--- config.mk ---
export PLATFORM = asap7
export DESIGN_NAME = banded_counter
export DESIGN_NICKNAME = d
export VERILOG_FILES = /design/src/rtl/banded_counter.sv
export SDC_FILE = /design/constraint.sdc
export NUM_CORES = 1
export LEC_CHECK = 0
export ABC_CLOCK_PERIOD_IN_PS = 305
export BUFFER_PORTS_ARGS = -buffer_cell BUFx2_ASAP7_75t_R
export CAP_MARGIN = 10
export CORE_ASPECT_RATIO = 1.1
export CORE_MARGIN = 1.5
export CORE_UTILIZATION = 55
export CORNER = TC
export CTS_BUF_LIST = BUFx8_ASAP7_75t_R
export CTS_CLUSTER_DIAMETER = 5
export DETAILED_ROUTE_END_ITERATION = 10
export HOLD_SLACK_MARGIN = 5.0
export PLACE_DENSITY = 0.92
export SYNTH_ARGS = -nofsm -noshare
export SYNTH_HDL_FRONTEND = slang
export SYNTH_SLANG_ARGS = --single-unit
--- constraint.sdc ---
# times in ps, capacitances in fF
create_clock -name clk -period 305 [get_ports clk]
set_input_delay 15.25 -clock clk [delete_from_list [all_inputs] [get_ports clk]]
set_output_delay 15.25 -clock clk [all_outputs]
set_load 2 [all_outputs]
--- src/rtl/banded_counter.sv ---
// Up/down counter with load, wrap or saturate at the limits, and a registered
// classifier that maps the count onto equal-sized numbered bands 1..NUM_BANDS.
module banded_counter #(
  parameter int CNT_W     = 4,
  parameter int BAND_W    = 4,
  parameter int FIRST     = 1,
  parameter int BAND_SIZE = 3,
  parameter int NUM_BANDS = 3,
  parameter bit SAT       = 1'b0,
  parameter bit HOLD      = 1'b1
) (
  input  logic              clk,
  input  logic              reset,
  input  logic              en,
  input  logic              dir,
  input  logic              load,
  input  logic [CNT_W-1:0]  load_val,
  output logic [CNT_W-1:0]  count,
  output logic [BAND_W-1:0] band,
  output logic              band_valid,
  output logic              band_chg,
  output logic              tc
);

  localparam longint LAST     = longint'(FIRST) + longint'(NUM_BANDS) * longint'(BAND_SIZE) - 1;
  localparam longint CNT_MAX  = (longint'(1) << CNT_W) - 1;
  localparam longint BAND_MAX = (longint'(1) << BAND_W) - 1;

  if (NUM_BANDS < 1 || BAND_SIZE < 1) begin : g_err_geometry
    $error("banded_counter: NUM_BANDS and BAND_SIZE must be at least 1");
  end
  if (longint'(NUM_BANDS) > BAND_MAX) begin : g_err_band_w
    $error("banded_counter: NUM_BANDS does not fit in BAND_W bits");
  end
  if (LAST > CNT_MAX) begin : g_err_range
    $error("banded_counter: top band extends past the counter range");
  end

  logic              at_max;
  logic              at_min;
  logic [63:0]       cnt_ext;
  logic              in_range;
  logic [BAND_W-1:0] band_idx;
  logic [BAND_W-1:0] band_nxt;
  logic              valid_nxt;

  assign at_max  = (count == '1);
  assign at_min  = (count == '0);
  assign tc      = dir ? at_max : at_min;
  assign cnt_ext = 64'(count);

  // NOTE: sequential state uses non-blocking assignments so every register
  // samples pre-edge values, independent of block ordering.
  always_ff @(posedge clk or negedge reset) begin
    if (!reset) begin
      count <= '0;
    end else if (load) begin
      count <= load_val;
    end else if (en) begin
      if (dir) begin
        if (!(SAT && at_max)) count <= count + CNT_W'(1);
      end else begin
        if (!(SAT && at_min)) count <= count - CNT_W'(1);
      end
    end
  end

  assign in_range = (cnt_ext >= 64'(FIRST)) && (cnt_ext <= 64'(LAST));

  // Each stage passes its own band number on once the count reaches its lower
  // bound, so the last stage holds the highest band whose bound is met.
  for (genvar i = 0; i < NUM_BANDS; i++) begin : g_chain
    logic [BAND_W-1:0] idx;
    if (i == 0) begin : g_first
      assign idx = BAND_W'(1);
    end else begin : g_next
      assign idx = (cnt_ext >= 64'(FIRST + i * BAND_SIZE)) ? BAND_W'(i + 1) : g_chain[i-1].idx;
    end
  end
  assign band_idx = g_chain[NUM_BANDS-1].idx;

  // NOTE: every always_comb output gets a default first so no path infers a latch.
  always_comb begin
    band_nxt  = HOLD ? band : '0;
    valid_nxt = 1'b0;
    if (in_range) begin
      band_nxt  = band_idx;
      valid_nxt = 1'b1;
    end
  end

  always_ff @(posedge clk or negedge reset) begin
    if (!reset) begin
      band       <= '0;
      band_valid <= 1'b0;
      band_chg   <= 1'b0;
    end else begin
      band       <= band_nxt;
      band_valid <= valid_nxt;
      band_chg   <= (band_nxt != band);
    end
  end

endmodule
==> results of run 1 <==
[area by class of cell]
cell class,instances,share of cell area
Clock buffer,4,0.0538
Inverter,15,0.0594
Multi-Input combinational cell,41,0.360
Sequential cell,10,0.291
Tap cell,32,0.0717
Tie cell,10,0.0336
Timing Repair Buffer,23,0.130
[critical path: cells and delay by family (launching register included)]
family	cells	cell delay, ps
DFF	1	101
and+or+nand+nor	2	63
buffers and inverters	1	22
AOI/OAI and AO/OA	1	21
[through the flow]
step	cells	hold slack [ps]
after CTS	135	5.59
after floorplan	81	-5.91
after global routing	135	7.62
after global placement	128	17.7
final	135	5.06
after detailed placement	128	18.2
[registers in the layout, indices dropped and copies added (netlist names)]
signal      cells
band            4
band_chg        1
band_valid      1
count           4
[per-layer routing]
layer	vias up	track usage	share of wire
M1	279	-	-
M2	375	0.0783	0.32
M3	43	0.102	0.52
M4	9	0.0204	0.11
M5	0	0.0295	0.047
M6	0	0	0
M7	-	0	0
[power by group]
group          switching (W)  internal [W]  total (W)
combinational      0.0000259     0.0000326  0.0000586
clock              0.0000148     0.0000441  0.0000589
sequential        0.00000995     0.0000421  0.0000520
[kinds of logic after synthesis]
kind of cell | Yosys count | synth area share
AOI/OAI and AO/OA | 18 | 0.192
DFF | 10 | 0.370
xor gates and xnor gates | 5 | 0.0797
buffers and inverters | 20 | 0.169
other | 1 | 0.00427
and+or+nand+nor | 18 | 0.185
[cells in the final DEF, fill, tap and decap left out, types with 4 or more instances in the layout]
cell type / netlist / routed
AND2x2: 7 / 7
BUFx2: 0 / 22
DFFASRHQNx1: 10 / 10
BUFx8: 0 / 4
AND3x1: 4 / 4
OA21x2: 4 / 4
TIEHIx1: 1 / 10
AO21x1: 7 / 7
XNOR2x2: 4 / 4
INVx1: 12 / 12
[repair_timing]
item / 4_1_cts / 5_1_grt
setup buffers: 0 / 0
gates resized for setup: 0 / 0
hold buffers: 3 / 0
hold endpoints to repair: 11 / 0
[worst min path at each step]
| stage | startpoint | end | depth (start not counted) | slack (ps) |
|---|---|---|---|---|
| floorplan | reset | band[0]$_DFF_PN0_ | 0 | -6 |
| global placement | reset | band[1]$_DFF_PN0_ | 1 | 18 |
| detailed placement | reset | band_chg$_DFF_PN0_ | 1 | 18 |
| CTS | reset | band_chg$_DFF_PN0_ | 3 | 6 |
| global route | reset | band_valid$_DFF_PN0_ | 3 | 8 |
| finish | reset | band_valid$_DFF_PN0_ | 3 | 5 |
==> reports/metrics.yaml, run 1 <==
status: "completed"
h-tree-depth: 1
dr_wl_m4_um: 21
numCtsBuffers: 3
ys.flop_type: "DFFASRHQNx1"
crit_fanout: 8
end_kind: "primary output"
wl_m2_um: 60
cts-root-buf: "BUFx8"
clock-sinks: 10
cp.required_ps: 290
finalPower_w: 0.000170
port_buffers: 19
yosys.cell_count.top_type: "INVx1"
synthesis.area_um2: 10.3
crit_arrival_ps: 251
cts_tree: "done"
hp-class: "in -> async"
clkLatencyLatePin_ps: 42
pwr_density_cell_mw_per_mm2: 13000
ant_nets: 0
grt_max_degree: 11
dr_wl_m3_um: 99
setup_slack_ps: 38.4
yosysTopAreaCellShare: 0.370
utilization: 0.734
yosys.area.top_type: "DFFASRHQNx1"
ios: 20
syn_area_per_cell_um2: 0.142
period_share: 0.874
via_per_inst: 5.23
synthArstFlopShare: 1.00
synth_seq_area_share: 0.370
syn_to_final_growth_pct: 26.9
die_w_um: 7.12
final_cell_area_um2: 13.0
placementRows: 16
grt_pass1_wl_um: 313
setup_viol: 0
place_congestion: 0.506
grt-ovfl-total: 0
crit_chain: "AND2x4 > AND3x1 > AO21x1 > BUFx2"
nets: 113
synthDistinctLibCells: 24
hold_viol: 0
slowest_stage: "DFFASRHQNx1"
worstSetupStartpointType: "flip-flop"
cts_buffer_depth: 2
fin_skew_ps: 0.949
start_util: 0.578
rsz0062_at_grt: "false"
worst-r2r-cell-count: 5
min_period_ps: 267
wl_per_cell_um: 1.41
cts.clk_slew.worst_paths_ps: 11
worstReg2RegEnd: "band_chg$_DFF_PN0_"
dp_hpwl_um: 151
synth_commonest_cells: "INVx1 (12), DFFASRHQNx1 (10), AND2x2 (7), AO21x1 (7)"
ir_drop_mv: 5.53
n_fill_cell: 95
worst_pin_slew_ps: 112
critPathKind: "reg -> out"
p_leak_nw: 8.97
place_ws_ps: 59.7
startpoint: "count[1]$_DFFE_PN0P_"
synth_warnings: 1
reg2reg_slack_ps: 57
dpl_cell_area_um2: 12.1
routed-via-count: 706
drive_above_1_share: 0.485
slew_viol_final: 0
drc_errors: 0
fp.dieH_um: 7.53
grtUsageTotal: 0.0472
yosys-top-cells-area: "DFFASRHQNx1 (37%), XNOR2x2 (6.3%), AND2x2 (6.0%), AO21x1 (6.0%), BUFx12f (5.1%)"
timing.rr.start: "count[1]$_DFFE_PN0P_"
slowest_delay_ps: 101
first_pass_iters: 2
synth-seq-cells: 10
syn_inst: 72
grt_pass1_vias: 742
totalWireLength_um: 190
maxCapViolCount: 0
setup_tns_ps: 0
insertedDiodeCount: 0
coreArea_um2: 17.7
regArea_um2: 3.79
multi_input_area_um2: 4.68
critPathCapture: "tc"
max_freq_mhz: 3750
slew_headroom: 0.651
drt_iter0_drc: 18
dieArea_um2: 53.6
(Power assumes the default switching activity.)
==> run 2, diff against run 1 <==
--- a/config.mk
+++ b/config.mk
@@ -9,7 +9,6 @@
 export BUFFER_PORTS_ARGS = -buffer_cell BUFx2_ASAP7_75t_R
 export CAP_MARGIN = 10
 export CORE_ASPECT_RATIO = 1.1
-export CORE_MARGIN = 1.5
 export CORE_UTILIZATION = 55
 export CORNER = TC
 export CTS_BUF_LIST = BUFx8_ASAP7_75t_R
==> run 2 against run 1 <==
- register-to-register slack is essentially flat
- setup slack gained 0.087 ps
- total power shrank 0.24%
- sequential share of layout area shrank 0.16 points
- critical path depth is the same
- final cell count grew 0.74%
- routed wire length shrank 11%
- flip-flop and latch count is the same
- critical path type unchanged
- largest power group unchanged
==> reports/metrics.yaml, run 2 (synthesis gave the netlist of run 1 again) <==
critPathKind: "reg -> out"  # unchanged
grt_pass1_wl_um: 306  # was 313 um
switching_power_w: 0.0000501  # was 0.0000507 W
place_congestion: 0.490  # was 0.506
top_regs: "band: 4 flops, count: 4 flops"  # unchanged
cts_setup_buffers: 0  # unchanged
dp_hpwl_um: 132  # was 151 um
timing.rr.start: "count[1]$_DFFE_PN0P_"  # unchanged
cts_buffer_depth: 2  # unchanged
cts-root-buf: "BUFx8"  # unchanged
pwr_density_cell_mw_per_mm2: 12900  # was 13000 mW/mm2
coreArea_um2: 17.5  # was 17.7 um2
worstSetupStartpointType: "flip-flop"  # unchanged
layout_common_cells: "BUFx2 (23), INVx1 (12), DFFASRHQNx1 (10), TIEHIx1 (10)"  # was BUFx2 (22), INVx1 (12), DFFASRHQNx1 (10), TIEHIx1 (10)
cp.required_ps: 290  # about the same
grt-ovfl-total: 0  # unchanged
hold_viol: 0  # unchanged
crit_fanout: 8  # unchanged
wl_per_cell_um: 1.24  # was 1.41 um
drt_iter0_drc: 14  # was 18
pwr-share-comb: 0.343  # was 0.345
ctsResizeCount: 0  # unchanged
sw_frac_of_total: 0.296  # was 0.299
final_common_cell: "BUFx2"  # unchanged
cts.clk_slew.worst_paths_ps: 11  # about the same
hold_slack_ps: 6.58  # was 5.06 ps
slew_headroom: 0.647  # was 0.651
placementRows: 16  # unchanged
die_w_um: 6.12  # was 7.12 um
fp.dieH_um: 6.53  # was 7.53 um
startpoint: "count[1]$_DFFE_PN0P_"  # unchanged
n_fill_cell: 92  # was 95
rsz0062_at_grt: "false"  # unchanged
first_pass_iters: 2  # unchanged
fin_skew_ps: 1.03  # was 0.949 ps
p_seq_frac: 0.308  # was 0.307
ir_drop_mv: 6.13  # was 5.53 mV
end_kind: "primary output"  # unchanged
max_freq_mhz: 3750  # about the same
grt_max_degree: 11  # unchanged
cts_tree: "done"  # unchanged
nets: 114  # was 113
clock-sinks: 10  # unchanged
ios: 20  # unchanged
grtUsageTotal: 0.0628  # was 0.0472
worst_pin_slew_ps: 113  # was 112 ps
maxCapViolCount: 0  # unchanged
setup_viol: 0  # unchanged
dieArea_um2: 39.9  # was 53.6 um2
via_per_inst: 5.21  # was 5.23
routed-via-count: 708  # was 706
setup_tns_ps: 0  # unchanged
regArea_um2: 3.79  # unchanged
port_buffers: 19  # unchanged
h-tree-depth: 1  # unchanged
crit_arrival_ps: 251  # about the same
finalPower_w: 0.000169  # was 0.000170 W
syn_to_final_growth_pct: 27.6  # was 26.9%
clkPwrFrac: 0.349  # was 0.348
multi_input_area_um2: 4.68  # unchanged
grt_pass1_vias: 722  # was 742
p_int_w: 0.000119  # about the same
min_period_ps: 266  # was 267 ps
hp-start: "load"
start_util: 0.586  # was 0.578
totalWireLength_um: 169  # was 190 um
period_share: 0.874  # about the same
drive_above_1_share: 0.490  # was 0.485
status: "completed"  # unchanged
ant_nets: 0  # unchanged
clkLatencyLatePin_ps: 42  # about the same
hp-class: "in -> reg"  # was in -> async
insertedDiodeCount: 0  # unchanged
numCtsBuffers: 3  # unchanged
slew_viol_final: 0  # unchanged
p_leak_nw: 9.04  # was 8.97 nW
drc_errors: 0  # unchanged
-- run 2: changes by cell type in the layout (fill, tap and decap cells not counted) --
| cell | before | now |
|---|---|---|
| BUFx2 | 22 | 23 |
-- run 2: repair_timing --
| item | CTS | global route |
|---|---|---|
| setup endpoints to repair | 0 | 0 |
| endpoints found under the hold margin | 11 | 0 |
| hold buffers | 4 | 0 |
-- run 2: power by group through the flow --
| stage | registers (W) | clock network (W) | logic, W |
|---|---|---|---|
| floorplan | 0.0000464 | 0 | 0.0000580 |
| global placement | 0.0000525 | 0 | 0.0000567 |
| detailed placement | 0.0000527 | 0 | 0.0000575 |
| CTS | 0.0000522 | 0.0000591 | 0.0000585 |
| global route | 0.0000529 | 0.0000610 | 0.0000612 |
| finish | 0.0000521 | 0.0000590 | 0.0000580 |
-- run 2: per-stage QoR --
stage / worst slack, ps / instances / area (um2) / utilization
after global placement: 61.2 / 128 / 12.1 / 0.691
final: 38.5 / 136 / 13.1 / 0.748
after floorplan: 90.0 / 81 / 10.6 / -
after CTS: 39.0 / 136 / 13.1 / 0.748
after detailed placement: 58.8 / 128 / 12.1 / 0.691
after global routing: 33.5 / 136 / 13.1 / 0.748
-- run 2: per-layer routing --
metal / up-vias / routed length (um) / track usage
M7: - / 0 / 0
M6: 0 / 0 / 0
M5: 0 / 8 / 0.0382
M4: 14 / 13 / 0.0156
M3: 40 / 90 / 0.129
M2: 374 / 57 / 0.125
M1: 280 / - / -
-- run 2: final timing paths --
kind | endpoint | slack, ps | cells past startpoint
max reg2reg | band_chg$_DFF_PN0_ | 57 | 5
min | count[3]$_DFFE_PN0P_ | 7 | 2
max | tc | 39 | 4
max in group asynchronous | band[0]$_DFF_PN0_ | 272 | 4
min reg2reg | band[2]$_DFF_PN0_ | 65 | 1
min in group asynchronous | count[2]$_DFFE_PN0P_ | 21 | 4
-- run 2: area by class of cell --
class	instances	share of cell area
well taps	32	0.0713
repair buffers	24	0.135
clock buffers	4	0.0535
inverters	15	0.0591
multi-input cells	41	0.358
flip-flops and latches	10	0.290
tie cells	10	0.0334
-- run 2: worst max-delay path, stage by stage, from the launching register on --
cell	delay, ps
DFFASRHQNx1	101
AND2x4	42
AND3x1	20
AO21x1	21
BUFx2	21
